$ cat config.mk
export PLATFORM = ihp-sg13g2
export DESIGN_NAME = axi_wr_arbiter_flat
export DESIGN_NICKNAME = d
export VERILOG_FILES = /design/src/rtl/axi_wr_arbiter_if.sv /design/src/rtl/axi_wr_arbiter.sv /design/src/flat_wrapper.sv
export SDC_FILE = /design/constraint.sdc
export NUM_CORES = 1
export LEC_CHECK = 0
export ABC_AREA = 1
export BUFFER_PORTS_ARGS = -buffer_cell sg13g2_buf_2
export CORE_UTILIZATION = 31
export DETAILED_ROUTE_END_ITERATION = 10
export MAX_ROUTING_LAYER = Metal4
export PLACE_DENSITY = 0.8
export SYNTH_ARGS = -nofsm -noshare
export SYNTH_HDL_FRONTEND = slang
export SYNTH_SLANG_ARGS = --single-unit
$ cat constraint.sdc
create_clock -name clk -period 0.9 [get_ports clk]
set_input_delay 0.045 -clock clk [delete_from_list [all_inputs] [get_ports clk]]
set_output_delay 0.045 -clock clk [all_outputs]
set_load 0.01 [all_outputs]
$ cat src/rtl/axi_wr_arbiter_if.sv
// AXI write-channel bundle (AW, W, B) shared by the arbiter's master ports and its slave port.
interface axi_wr_arbiter_if #(
  parameter int ADDR_WIDTH = 32,
  parameter int DATA_WIDTH = 32,
  parameter int ID_WIDTH   = 4
);
  logic                      awvalid;
  logic                      awready;
  logic [ADDR_WIDTH-1:0]     awaddr;
  logic [ID_WIDTH-1:0]       awid;
  logic [3:0]                awlen;
  logic [2:0]                awsize;
  logic [1:0]                awburst;
  logic                      wvalid;
  logic                      wready;
  logic [DATA_WIDTH-1:0]     wdata;
  logic [DATA_WIDTH/8-1:0]   wstrb;
  logic                      wlast;
  logic                      bvalid;
  logic                      bready;
  logic [1:0]                bresp;
  logic [ID_WIDTH-1:0]       bid;

  modport master (
    output awvalid, awaddr, awid, awlen, awsize, awburst,
    output wvalid, wdata, wstrb, wlast,
    output bready,
    input  awready, wready, bvalid, bresp, bid
  );

  modport slave (
    input  awvalid, awaddr, awid, awlen, awsize, awburst,
    input  wvalid, wdata, wstrb, wlast,
    input  bready,
    output awready, wready, bvalid, bresp, bid
  );
endinterface

$ cat src/rtl/axi_wr_arbiter.sv
// Two-master round-robin AXI write arbiter; one transaction owns the slave from AW accept to B handshake.
module axi_wr_arbiter #(
  parameter int ADDR_WIDTH = 32,
  parameter int DATA_WIDTH = 32,
  parameter int ID_WIDTH   = 4
) (
  input  logic             clk,
  input  logic             rst_n,
  axi_wr_arbiter_if.slave  m0,
  axi_wr_arbiter_if.slave  m1,
  axi_wr_arbiter_if.master s,
  output logic [1:0]       grant,
  output logic             busy
);

  typedef enum logic [1:0] {IDLE, ADDR, DATA, RESP} state_t;

  state_t     state_q, state_d;
  logic [1:0] grant_q, grant_d;
  logic       last_q, last_d;    // 1: m1 was the most recent owner
  logic [3:0] len_q, len_d;
  logic [3:0] cnt_q, cnt_d;

  logic own0, own1;
  logic in_addr, in_data, in_resp;
  logic aw_fire, w_fire, b_fire;

  logic                    sel_awvalid, sel_wvalid, sel_wlast, sel_bready;
  logic [ADDR_WIDTH-1:0]   sel_awaddr;
  logic [ID_WIDTH-1:0]     sel_awid;
  logic [3:0]              sel_awlen;
  logic [2:0]              sel_awsize;
  logic [1:0]              sel_awburst;
  logic [DATA_WIDTH-1:0]   sel_wdata;
  logic [DATA_WIDTH/8-1:0] sel_wstrb;
  logic                    s_awvalid, s_wvalid, s_bready;

  assign own0    = grant_q[0];
  assign own1    = grant_q[1];
  assign in_addr = (state_q == ADDR);
  assign in_data = (state_q == DATA);
  assign in_resp = (state_q == RESP);

  always_comb begin
    sel_awvalid = own1 ? m1.awvalid : m0.awvalid;
    sel_awaddr  = own1 ? m1.awaddr  : m0.awaddr;
    sel_awid    = own1 ? m1.awid    : m0.awid;
    sel_awlen   = own1 ? m1.awlen   : m0.awlen;
    sel_awsize  = own1 ? m1.awsize  : m0.awsize;
    sel_awburst = own1 ? m1.awburst : m0.awburst;
    sel_wvalid  = own1 ? m1.wvalid  : m0.wvalid;
    sel_wdata   = own1 ? m1.wdata   : m0.wdata;
    sel_wstrb   = own1 ? m1.wstrb   : m0.wstrb;
    sel_wlast   = own1 ? m1.wlast   : m0.wlast;
    sel_bready  = own1 ? m1.bready  : m0.bready;
  end

  // Slave-side valids/ready are qualified by state so nothing leaks outside the owning phase.
  assign s_awvalid = in_addr & sel_awvalid;
  assign s_wvalid  = in_data & sel_wvalid;
  assign s_bready  = in_resp & sel_bready;

  assign s.awvalid = s_awvalid;
  assign s.awaddr  = sel_awaddr;
  assign s.awid    = sel_awid;
  assign s.awlen   = sel_awlen;
  assign s.awsize  = sel_awsize;
  assign s.awburst = sel_awburst;
  assign s.wvalid  = s_wvalid;
  assign s.wdata   = sel_wdata;
  assign s.wstrb   = sel_wstrb;
  assign s.wlast   = sel_wlast;
  assign s.bready  = s_bready;

  assign m0.awready = in_addr & own0 & s.awready;
  assign m0.wready  = in_data & own0 & s.wready;
  assign m0.bvalid  = in_resp & own0 & s.bvalid;
  assign m0.bresp   = own0 ? s.bresp : '0;
  assign m0.bid     = own0 ? s.bid   : '0;

  assign m1.awready = in_addr & own1 & s.awready;
  assign m1.wready  = in_data & own1 & s.wready;
  assign m1.bvalid  = in_resp & own1 & s.bvalid;
  assign m1.bresp   = own1 ? s.bresp : '0;
  assign m1.bid     = own1 ? s.bid   : '0;

  assign aw_fire = s_awvalid & s.awready;
  assign w_fire  = s_wvalid & s.wready;
  assign b_fire  = s.bvalid & s_bready;

  always_comb begin
    state_d = state_q;
    grant_d = grant_q;
    last_d  = last_q;
    len_d   = len_q;
    cnt_d   = cnt_q;
    case (state_q)
      IDLE: begin
        if (m0.awvalid | m1.awvalid) begin
          if (m0.awvalid & m1.awvalid) grant_d = last_q ? 2'b01 : 2'b10;
          else                         grant_d = m1.awvalid ? 2'b10 : 2'b01;
          state_d = ADDR;
        end
      end
      ADDR: begin
        if (aw_fire) begin
          len_d   = sel_awlen;
          cnt_d   = '0;
          state_d = DATA;
        end
      end
      DATA: begin
        // Burst ends on wlast or once awlen+1 beats have been accepted, whichever comes first.
        if (w_fire) begin
          cnt_d = cnt_q + 4'd1;
          if (sel_wlast || (cnt_q == len_q)) state_d = RESP;
        end
      end
      RESP: begin
        if (b_fire) begin
          last_d  = own1;
          grant_d = '0;
          state_d = IDLE;
        end
      end
      default: state_d = IDLE;
    endcase
  end

  always_ff @(posedge clk or negedge rst_n) begin
    if (!rst_n) begin
      state_q <= IDLE;
      grant_q <= '0;
      last_q  <= 1'b1;
      len_q   <= '0;
      cnt_q   <= '0;
    end else begin
      state_q <= state_d;
      grant_q <= grant_d;
      last_q  <= last_d;
      len_q   <= len_d;
      cnt_q   <= cnt_d;
    end
  end

  assign grant = grant_q;
  assign busy  = (state_q != IDLE);

endmodule

$ cat src/flat_wrapper.sv
// flat-port wrapper written by rule: the top's interface ports become plain ports
module axi_wr_arbiter_flat 
#(
  parameter int ADDR_WIDTH = 32,
  parameter int DATA_WIDTH = 32,
  parameter int ID_WIDTH   = 4
)
  (clk, rst_n, grant, busy, m0_awvalid, m0_awaddr, m0_awid, m0_awlen, m0_awsize, m0_awburst, m0_wvalid, m0_wdata, m0_wstrb, m0_wlast, m0_bready, m0_awready, m0_wready, m0_bvalid, m0_bresp, m0_bid, m1_awvalid, m1_awaddr, m1_awid, m1_awlen, m1_awsize, m1_awburst, m1_wvalid, m1_wdata, m1_wstrb, m1_wlast, m1_bready, m1_awready, m1_wready, m1_bvalid, m1_bresp, m1_bid, s_awvalid, s_awaddr, s_awid, s_awlen, s_awsize, s_awburst, s_wvalid, s_wdata, s_wstrb, s_wlast, s_bready, s_awready, s_wready, s_bvalid, s_bresp, s_bid);
  axi_wr_arbiter_if #(.ADDR_WIDTH(ADDR_WIDTH), .DATA_WIDTH(DATA_WIDTH), .ID_WIDTH(ID_WIDTH)) m0_i ();
  axi_wr_arbiter_if #(.ADDR_WIDTH(ADDR_WIDTH), .DATA_WIDTH(DATA_WIDTH), .ID_WIDTH(ID_WIDTH)) m1_i ();
  axi_wr_arbiter_if #(.ADDR_WIDTH(ADDR_WIDTH), .DATA_WIDTH(DATA_WIDTH), .ID_WIDTH(ID_WIDTH)) s_i ();
  input  logic clk;
  input  logic rst_n;
  output logic [1:0] grant;
  output logic busy;
  input wire logic [$bits(m0_i.awvalid)-1:0] m0_awvalid;
  input wire logic [$bits(m0_i.awaddr)-1:0] m0_awaddr;
  input wire logic [$bits(m0_i.awid)-1:0] m0_awid;
  input wire logic [$bits(m0_i.awlen)-1:0] m0_awlen;
  input wire logic [$bits(m0_i.awsize)-1:0] m0_awsize;
  input wire logic [$bits(m0_i.awburst)-1:0] m0_awburst;
  input wire logic [$bits(m0_i.wvalid)-1:0] m0_wvalid;
  input wire logic [$bits(m0_i.wdata)-1:0] m0_wdata;
  input wire logic [$bits(m0_i.wstrb)-1:0] m0_wstrb;
  input wire logic [$bits(m0_i.wlast)-1:0] m0_wlast;
  input wire logic [$bits(m0_i.bready)-1:0] m0_bready;
  output wire logic [$bits(m0_i.awready)-1:0] m0_awready;
  output wire logic [$bits(m0_i.wready)-1:0] m0_wready;
  output wire logic [$bits(m0_i.bvalid)-1:0] m0_bvalid;
  output wire logic [$bits(m0_i.bresp)-1:0] m0_bresp;
  output wire logic [$bits(m0_i.bid)-1:0] m0_bid;
  input wire logic [$bits(m1_i.awvalid)-1:0] m1_awvalid;
  input wire logic [$bits(m1_i.awaddr)-1:0] m1_awaddr;
  input wire logic [$bits(m1_i.awid)-1:0] m1_awid;
  input wire logic [$bits(m1_i.awlen)-1:0] m1_awlen;
  input wire logic [$bits(m1_i.awsize)-1:0] m1_awsize;
  input wire logic [$bits(m1_i.awburst)-1:0] m1_awburst;
  input wire logic [$bits(m1_i.wvalid)-1:0] m1_wvalid;
  input wire logic [$bits(m1_i.wdata)-1:0] m1_wdata;
  input wire logic [$bits(m1_i.wstrb)-1:0] m1_wstrb;
  input wire logic [$bits(m1_i.wlast)-1:0] m1_wlast;
  input wire logic [$bits(m1_i.bready)-1:0] m1_bready;
  output wire logic [$bits(m1_i.awready)-1:0] m1_awready;
  output wire logic [$bits(m1_i.wready)-1:0] m1_wready;
  output wire logic [$bits(m1_i.bvalid)-1:0] m1_bvalid;
  output wire logic [$bits(m1_i.bresp)-1:0] m1_bresp;
  output wire logic [$bits(m1_i.bid)-1:0] m1_bid;
  output wire logic [$bits(s_i.awvalid)-1:0] s_awvalid;
  output wire logic [$bits(s_i.awaddr)-1:0] s_awaddr;
  output wire logic [$bits(s_i.awid)-1:0] s_awid;
  output wire logic [$bits(s_i.awlen)-1:0] s_awlen;
  output wire logic [$bits(s_i.awsize)-1:0] s_awsize;
  output wire logic [$bits(s_i.awburst)-1:0] s_awburst;
  output wire logic [$bits(s_i.wvalid)-1:0] s_wvalid;
  output wire logic [$bits(s_i.wdata)-1:0] s_wdata;
  output wire logic [$bits(s_i.wstrb)-1:0] s_wstrb;
  output wire logic [$bits(s_i.wlast)-1:0] s_wlast;
  output wire logic [$bits(s_i.bready)-1:0] s_bready;
  input wire logic [$bits(s_i.awready)-1:0] s_awready;
  input wire logic [$bits(s_i.wready)-1:0] s_wready;
  input wire logic [$bits(s_i.bvalid)-1:0] s_bvalid;
  input wire logic [$bits(s_i.bresp)-1:0] s_bresp;
  input wire logic [$bits(s_i.bid)-1:0] s_bid;
  assign m0_i.awvalid = m0_awvalid;
  assign m0_i.awaddr = m0_awaddr;
  assign m0_i.awid = m0_awid;
  assign m0_i.awlen = m0_awlen;
  assign m0_i.awsize = m0_awsize;
  assign m0_i.awburst = m0_awburst;
  assign m0_i.wvalid = m0_wvalid;
  assign m0_i.wdata = m0_wdata;
  assign m0_i.wstrb = m0_wstrb;
  assign m0_i.wlast = m0_wlast;
  assign m0_i.bready = m0_bready;
  assign m0_awready = m0_i.awready;
  assign m0_wready = m0_i.wready;
  assign m0_bvalid = m0_i.bvalid;
  assign m0_bresp = m0_i.bresp;
  assign m0_bid = m0_i.bid;
  assign m1_i.awvalid = m1_awvalid;
  assign m1_i.awaddr = m1_awaddr;
  assign m1_i.awid = m1_awid;
  assign m1_i.awlen = m1_awlen;
  assign m1_i.awsize = m1_awsize;
  assign m1_i.awburst = m1_awburst;
  assign m1_i.wvalid = m1_wvalid;
  assign m1_i.wdata = m1_wdata;
  assign m1_i.wstrb = m1_wstrb;
  assign m1_i.wlast = m1_wlast;
  assign m1_i.bready = m1_bready;
  assign m1_awready = m1_i.awready;
  assign m1_wready = m1_i.wready;
  assign m1_bvalid = m1_i.bvalid;
  assign m1_bresp = m1_i.bresp;
  assign m1_bid = m1_i.bid;
  assign s_awvalid = s_i.awvalid;
  assign s_awaddr = s_i.awaddr;
  assign s_awid = s_i.awid;
  assign s_awlen = s_i.awlen;
  assign s_awsize = s_i.awsize;
  assign s_awburst = s_i.awburst;
  assign s_wvalid = s_i.wvalid;
  assign s_wdata = s_i.wdata;
  assign s_wstrb = s_i.wstrb;
  assign s_wlast = s_i.wlast;
  assign s_bready = s_i.bready;
  assign s_i.awready = s_awready;
  assign s_i.wready = s_wready;
  assign s_i.bvalid = s_bvalid;
  assign s_i.bresp = s_bresp;
  assign s_i.bid = s_bid;
  axi_wr_arbiter #(.ADDR_WIDTH(ADDR_WIDTH), .DATA_WIDTH(DATA_WIDTH), .ID_WIDTH(ID_WIDTH)) u_core (.clk(clk), .rst_n(rst_n), .m0(m0_i), .m1(m1_i), .s(s_i), .grant(grant), .busy(busy));
endmodule
==> flow_summary.yaml, run 1 <==
outcome:
  outcome: "finished, violations left"
  violations: "negative setup slack"
setup_path:
  reg2reg_to: "u_core.cnt_q[2]"
  rrSetupSlack_ns: -0.15
  path_depth: 8
  crit_top_cell: "nor2_2"
  crit_family: "simple AND/OR/NAND/NOR gates"
  crit_fanout: 5
  path_cells: "buf_1, nor2_2, nor3_2, nand2_2, nand2_2, and3_1, nor2_2, nor2_2"
  arrival_ns: 1.11
  crit_type: "flop to flop"
  slowest_stage: "dfrbpq_2"
  reg2reg_depth: 8
  crit_end: "u_core.cnt_q[2]"
  r2r_start: "u_core.grant[1]"
  cp-end-kind: "flop"
  cp_num_buf_inv: 1
  cp.required_ns: 0.96
  critPathLaunchType: "flop"
  slowest_delay_ns: 0.22
  crit_start: "u_core.grant[1]"
global_routing:
  overflow: 0
  first_global_vias: 3049
  grt_pass1_wl_um: 24600
  antenna_found_initial: 0
  grt_max_degree: 9
  grt_use_total_pct: 16.7
pwr:
  power_density_mw_per_mm2: 948
  seqPwrFrac_pct: 20.7
  power.leakage_nw: 264
  switchingPower_w: 0.00244
  power.internal_w: 0.00439
  clock_power_share_pct: 3.7
  peakVddDrop_uv: 12400
  pwr-share-comb_pct: 75.6
  switching_share_pct: 35.7
clocking:
  cts_made_buffers: 3
  insertion_delay_ns: 0.18
  cts_hold_buf: 0
  root_buffer: "buf_4"
  clock_path_buffers: 2
  cts_tree: "done"
  clkTransAtPathRegs_ns: 0.05
  cts_max_level: 1
  clock-sinks: 13
placement:
  dp_hpwl_um: 15400
  place_inst: 548
  postPlaceCellArea_sq_mm: 0.00624
  post-place-ws_ns: -0.0552
  gp_congestion: 0.890
  port_buffers: 286
sta:
  layout_worst_path_cycle_share_pct: 117
  finalHoldViolations: 0
  rsz0062_at_grt: "yes"
  fin_skew_ns: 0.00368
  clock.fmax_ghz: 0.952
  setup_slack_ns: -0.151
  setup_viol: 98
  relSlewSlack_pct: 93.2
  drv_fanout: 0
  final.min_clock_period_ns: 1.05
  maxSlewViolCount: 0
  worstMarginPinSlew_ns: 0.171
  hold_ws_ns: 0.0902
synthesis:
  synth_top_area_share_pct: 47.4
  synth_flop_cell: "dfrbpq_1"
  ys_seq_area_share_pct: 19.6
  synth_cells: 225
  netlist_area_sq_mm: 0.00326
  synth_seq_cells: 13
  synth.distinct_cells: 24
  synth_fp_nets: 406
  yosys_warnings: 1
  synth.avg_cell_area_sq_um: 14.5
  synth_top_area_cell: "mux2_1"
  ys_top_cells_by_area: "mux2_1 (47%), dfrbpq_1 (20%), nand2_1 (6.2%)"
die:
  n_tap_cell: 0
  die_h_um: 138
  fp-row-count: 26
  io_pins: 287
  die_w_um: 138
  core_region_area_sq_mm: 0.0100
  initial_core_util_pct: 32.4
  die_area_sq_mm: 0.0189
detailed_routing:
  via_per_inst: 5.21
  first_pass_iters: 5
  ant_nets: 0
  vias: 2937
  routed_wl_um: 18300
  route.detailed.drc: 0
  drt_iter0_drc: 176
  wl_per_cell_um: 32.5
final_layout:
  insertedDiodeCount: 0
  most-common-layout-cells: "buf_2 (289), mux2_1 (84), buf_1 (28), inv_1 (19), nand2_2 (19)"
  design_area_sq_mm: 0.00721
  drive_gt1_share_pct: 66.3
  utilization_pct: 71.7
  layout.nets: 746
  final_common_cell: "buf_2"
  final_cell_count_no_fill: 564
  syn2layout_area_growth_pct: 121
job:
  maxCapViolCount: 0
hold_path:
  min_path_type: "primary input to async pin"
-- cell type report --
| type | instances | area [sq um] |
|---|---|---|
| Fill cell | 462 | 2840 |
| Multi-Input combinational cell | 173 | 2480 |
| Inverter | 29 | 196 |
| Sequential cell | 13 | 644 |
| Timing Repair Buffer | 345 | 3830 |
| Clock buffer | 3 | 43.5 |
| Clock inverter | 1 | 5.44 |
-- what timing repair did --
| item | 4_1_cts | 5_1_grt |
|---|---|---|
| pin swaps | 11 | 11 |
| endpoints found under the setup margin | 99 | 104 |
| setup buffers | 14 | 6 |
| resized for setup | 68 | 31 |
-- power by group through the flow --
stage / Clock (W) / Combinational, W / Sequential (W)
floorplan: 0 / 0.00209 / 0.00136
global placement: 0 / 0.00377 / 0.00138
detailed placement: 0 / 0.00386 / 0.00140
CTS: 0.000253 / 0.00482 / 0.00140
global route: 0.000277 / 0.00546 / 0.00143
finish: 0.000255 / 0.00516 / 0.00141
-- how the worst min path moves through the flow --
stage,cells past startpoint,end,start,slack (ns)
floorplan,0,u_core.cnt_q[0],rst_n,0.14
global placement,3,u_core.last_q,s_bvalid,0.26
detailed placement,1,u_core.len_q[1],rst_n,0.27
CTS,3,u_core.last_q,s_bvalid,0.08
global route,1,u_core.cnt_q[0],rst_n,0.09
finish,1,u_core.cnt_q[0],rst_n,0.09
-- metal layers --
metal / up-vias / wire length [um] / GRT usage, %
Metal3: 120 / 7500 / 17.8
Metal1: 1453 / - / -
Metal4: 0 / 806 / 0
Metal5: - / 0 / -
Metal2: 1364 / 10000 / 31.8
-- through the flow --
step	power, W	TNS [ns]
final	0.00683	-6.54
after global routing	0.00717	-10.78
after CTS	0.00647	-6.04
after detailed placement	0.00526	-0.658
after global placement	0.00515	-0.0274
after floorplan	0.00345	-0.0420
-- synth_stat cells (2+ instances only) --
master,n
mux2_1,85
nand2_1,28
inv_1,26
dfrbpq_1,13
nor2_1,10
a21oi_1,8
nor3_1,8
o21ai_1,7
nand2_2,6
buf_2,5
xnor2_1,5
nand3_1,4
buf_1,3
inv_4,3
xor2_1,3
buf_4,2
nor2b_1,2
-- state kept, by name, indices dropped and copies added, names as in the netlist --
name,flops
u_core.grant,2
u_core.cnt_q,4
u_core.last_q,1
u_core.len_q,4
u_core.state_q,2
-- cells by family (layout without fill, tap and decap cells) --
logic type / count (synthesis) / after routing / share of synthesized area (%)
simple gates: 64 / 64 / 16.6
flops: 13 / 13 / 19.6
buf+inv: 39 / 378 / 8.30
compound gates: 16 / 16 / 4.62
xor+xnor: 8 / 8 / 3.57
mux: 85 / 85 / 47.4
(Power assumes the default switching activity.)
==> run 2, diff against run 1 <==
--- a/config.mk
+++ b/config.mk
@@ -9,8 +9,10 @@
 export BUFFER_PORTS_ARGS = -buffer_cell sg13g2_buf_2
 export CORE_UTILIZATION = 31
 export DETAILED_ROUTE_END_ITERATION = 10
+export HOLD_SLACK_MARGIN = 0.15
 export MAX_ROUTING_LAYER = Metal4
 export PLACE_DENSITY = 0.8
 export SYNTH_ARGS = -nofsm -noshare
 export SYNTH_HDL_FRONTEND = slang
 export SYNTH_SLANG_ARGS = --single-unit
+export TNS_END_PERCENT = 50
==> flow_summary.yaml, run 2 (synthesized netlist as in run 1, its figures left out) <==
detailed_routing:
  via_per_inst: 5.13
  routed_wl_um: 18200
  first_pass_iters: 4
  wl_per_cell_um: 32.1
  route.detailed.drc: 0
  ant_nets: 0
  vias: 2914
  drt_iter0_drc: 185
setup_path:
  crit_fanout: 6
  arrival_ns: 1.10
  critPathLaunchType: "flop"
  cp.required_ns: 0.96
  crit_type: "flop to flop"
  cp-end-kind: "flop"
hold_path:
  min_path_type: "primary input to flop"
sta:
  clock.fmax_ghz: 0.962
  setup_slack_ns: -0.139
  final.min_clock_period_ns: 1.04
  finalHoldViolations: 0
  maxSlewViolCount: 0
  rsz0062_at_grt: "yes"
  fin_skew_ns: 0.00368
  layout_worst_path_cycle_share_pct: 115
  relSlewSlack_pct: 93.1
  setup_viol: 99
  drv_fanout: 0
  worstMarginPinSlew_ns: 0.173
final_layout:
  layout.nets: 750
  most-common-layout-cells: "buf_2 (287), mux2_1 (83), buf_1 (31), inv_1 (19), nand2_2 (19)"
  syn2layout_area_growth_pct: 122
  insertedDiodeCount: 0
  final_common_cell: "buf_2"
  utilization_pct: 72.0
  drive_gt1_share_pct: 65.1
  design_area_sq_mm: 0.00724
  reg_top3: "u_core.cnt_q x4, u_core.len_q x4"
placement:
  gp_congestion: 0.890
  postPlaceCellArea_sq_mm: 0.00624
  port_buffers: 286
  dp_hpwl_um: 15400
global_routing:
  first_global_vias: 3040
  overflow: 0
  grt_use_total_pct: 16.5
  grt_pass1_wl_um: 24500
  antenna_found_initial: 0
  grt_max_degree: 9
clocking:
  clkTransAtPathRegs_ns: 0.05
  root_buffer: "buf_4"
  insertion_delay_ns: 0.18
  clock_path_buffers: 2
  cts_made_buffers: 3
  cts_tree: "done"
  clock-sinks: 13
  cts_max_level: 1
die:
  fp-row-count: 26
  n_tap_cell: 0
  io_pins: 287
  die_area_sq_mm: 0.0189
  die_w_um: 138
  initial_core_util_pct: 32.4
  die_h_um: 138
  core_region_area_sq_mm: 0.0100
outcome:
  outcome: "finished, violations left"
  violations: "negative setup slack"
job:
  maxCapViolCount: 0
pwr:
  power_density_mw_per_mm2: 935
  peakVddDrop_uv: 12700
  power.leakage_nw: 263
==> run 2: path summary, 6_finish.rpt <==
kind                                 startpoint               to  slack, ns  cells past startpoint
worst max-delay path            u_core.grant[1]  u_core.cnt_q[2]      -0.14                      9
worst min-delay path                m1_awlen[3]  u_core.len_q[3]       0.17                      3
worst max register to register  u_core.grant[1]  u_core.cnt_q[2]      -0.14                      9
worst min register to register    u_core.last_q    u_core.last_q       0.31                      2
max in group asynchronous                 rst_n  u_core.cnt_q[3]       0.22                      3
min in group asynchronous                 rst_n  u_core.cnt_q[0]       0.46                      2
==> run 2: cell type report <==
type	count	area, sq um
clock buffers	3	43.5
clock inverters	1	5.44
fillers	457	2810
inverters	29	196
multi-input cells	173	2480
flip-flops and latches	13	642
repair buffers	349	3870
==> run 2: power breakdown <==
part | internal, W | switching, W
sequential | 0.00118 | 0.000225
clock | 0.000126 | 0.000129
combinational | 0.00304 | 0.00207
==> run 2: repair_timing <==
| action | 4_1_cts | 5_1_grt |
|---|---|---|
| endpoints found under the setup margin | 99 | 107 |
| setup buffers | 5 | 8 |
| gates resized for setup | 59 | 34 |
| pin swaps | 3 | 11 |
| hold buffers | 4 | 0 |
| endpoints found under the hold margin | 9 | 0 |
| gates cloned | 0 | 0 |
==> run 2: worst max-delay path, cell delays in order (launching register included) <==
cell and delay (ns):
dfrbpq_2 0.21, buf_8 0.10, inv_8 0.04, nor2_2 0.04, nor3_2 0.12, nand2_2 0.10
nand2_2 0.06, and3_1 0.16, nor2_2 0.05, nor2_2 0.04
==> run 2: per-layer routing <==
layer   global-route usage, %  up-vias  wire [um]
Metal1                      -     1463          -
Metal2                   31.4     1366      10300
Metal3                   17.6       85       7480
Metal4                  0.146        0        477
Metal5                      -        -          0
==> run 2: metrics by stage <==
stage / hold WS, ns / total power, W / std cells / setup TNS [ns] / setup slack, ns
2_1_floorplan: 0.142 / 0.00345 / 225 / -0.0420 / -0.0212
3_3_place_gp: 0.262 / 0.00515 / 548 / -0.0274 / -0.0149
3_5_place_dp: 0.266 / 0.00526 / 548 / -0.658 / -0.0552
4_1_cts: 0.166 / 0.00639 / 561 / -5.73 / -0.113
5_1_grt: 0.177 / 0.00708 / 568 / -10.47 / -0.180
6_report: 0.168 / 0.00677 / 568 / -6.31 / -0.139
==> run 3, diff against run 2 <==
--- a/config.mk
+++ b/config.mk
@@ -12,6 +12,7 @@
 export HOLD_SLACK_MARGIN = 0.15
 export MAX_ROUTING_LAYER = Metal4
 export PLACE_DENSITY = 0.8
+export SETUP_SLACK_MARGIN = 0.5
 export SYNTH_ARGS = -nofsm -noshare
 export SYNTH_HDL_FRONTEND = slang
 export SYNTH_SLANG_ARGS = --single-unit
==> flow_summary.yaml, run 3 (synthesized netlist as in run 1, its figures left out) <==
outcome:
  outcome: "finished, violations left"
  violations: "negative setup slack"
global_routing:
  grt_pass1_wl_um: 22100
  overflow: 0
  grt_max_degree: 9
  busiest_layer: "Metal2"
  grt_use_metal3_pct: 14.9
  grt_util_metal2_pct: 28.7
  first_global_vias: 2719
  grt_use_total_pct: 14.6
  gr-usage-metal4_pct: 0.219
  antenna_found_initial: 0
hold_path:
  hp-start: "s_bvalid"
  holdPathStages: 3
  min_to: "u_core.last_q"
  min_path_type: "primary input to flop"
clocking:
  insertion_delay_ns: 0.17
  cts_made_buffers: 3
  clkTransAtPathRegs_ns: 0.05
  cts_tree: "done"
  cts_max_level: 1
  clock_path_buffers: 2
  clock-sinks: 13
  root_buffer: "buf_4"
setup_path:
  cp-end-kind: "flop"
  rrSetupSlack_ns: -0.08
  crit_fanout: 5
  reg2reg_depth: 9
  crit_start: "u_core.grant[1]"
  crit_type: "flop to flop"
  critPathLaunchType: "flop"
  cp.required_ns: 0.96
  arrival_ns: 1.04
  reg2reg_to: "u_core.cnt_q[2]"
  r2r_start: "u_core.grant[1]"
detailed_routing:
  first_pass_iters: 4
  drt_iter0_drc: 179
  route.detailed.drc: 0
  ant_nets: 0
  routed_wl_um: 16100
  via_per_inst: 4.96
  vias: 2744
  wl_per_cell_um: 29.0
sta:
  clock.fmax_ghz: 1.02
  finalHoldViolations: 0
  hold_ws_ns: 0.0774
  worstMarginPinSlew_ns: 0.147
  layout_worst_path_cycle_share_pct: 109
  rsz0062_at_grt: "yes"
  drv_fanout: 0
  setup-tns-final_ns: -3.11
  setup_viol: 81
  final.min_clock_period_ns: 0.982
  relSlewSlack_pct: 94.1
  setup_slack_ns: -0.0817
  fin_skew_ns: 0.00346
  maxSlewViolCount: 0
final_layout:
  n_fill_cell: 475
  final_common_cell: "buf_2"
  layout.nets: 735
  reg_top3: "u_core.cnt_q x4, u_core.len_q x4"
  final-seq-area_sq_um: 642
  design_area_sq_mm: 0.00699
  drive_gt1_share_pct: 63.1
  most-common-layout-cells: "buf_2 (290), mux2_1 (85), inv_1 (25), nand2_1 (22), buf_1 (21)"
  syn2layout_area_growth_pct: 115
  insertedDiodeCount: 0
  multi_input_comb_area_sq_mm: 0.00243
die:
  io_pins: 287
  initial_core_util_pct: 32.4
  die_w_um: 138
  fp-row-count: 26
  die_h_um: 138
  n_tap_cell: 0
  die_area_sq_mm: 0.0189
  core_region_area_sq_mm: 0.0100
placement:
  port_buffers: 286
  dp_hpwl_um: 13800
  post-place-ws_ns: -0.0590
  gp_congestion: 0.846
  postPlaceCellArea_sq_mm: 0.00610
pwr:
  peakVddDrop_uv: 10200
  power_density_mw_per_mm2: 926
  power_w: 0.00647
  power.leakage_nw: 273
job:
  maxCapViolCount: 0
## run 3: cell type report
type	instances	area share, %
inverter	29	2.65
sequential	13	9.19
timing repair buffer	334	52.8
clock inverter	1	0.0779
clock buffer	3	0.623
multi-input combinational	173	34.7
## run 3: worst max-delay path by stage
| stage | depth (start not counted) | to |
|---|---|---|
| 2_1_floorplan | 8 | u_core.state_q[0] |
| 3_3_place_gp | 5 | s_awaddr[27] |
| 3_5_place_dp | 5 | s_awaddr[27] |
| 4_1_cts | 8 | u_core.cnt_q[2] |
| 5_1_grt | 9 | u_core.cnt_q[2] |
| 6_report | 9 | u_core.cnt_q[2] |
## run 3: critical path, stage by stage (launching register included)
cell and delay (ns):
dfrbpq_2 0.22, buf_8 0.10, inv_8 0.03, nor2_2 0.03
nor3_2 0.12, nand2_2 0.08, nand2_2 0.04, and3_1 0.16
nor2_2 0.06, nor2_2 0.04
## run 3: repair_timing
| action | in CTS | in global routing |
|---|---|---|
| setup endpoints to repair | 119 | 119 |
| pin swaps | 4 | 6 |
| setup buffers | 3 | 7 |
| resized for setup | 53 | 23 |
| endpoints found under the hold margin | 10 | 9 |
## run 3: per-stage QoR
| step | utilization, % | cells |
|---|---|---|
| CTS | 66.8 | 546 |
| detailed placement | 60.7 | 539 |
| global route | 69.6 | 553 |
| finish | 69.6 | 553 |
| floorplan | - | 225 |
| global placement | 60.7 | 539 |
## run 3: power breakdown
group	internal [W]	total, W	switching (W)
clock	0.000126	0.000244	0.000118
sequential	0.00118	0.00141	0.000225
combinational	0.00295	0.00483	0.00187
## run 3: metal layers
metal   vias to the layer above  wire (um)
Metal5                        -          0
Metal4                        0        341
Metal3                       66       6460
Metal2                     1245       9250
Metal1                     1433          -
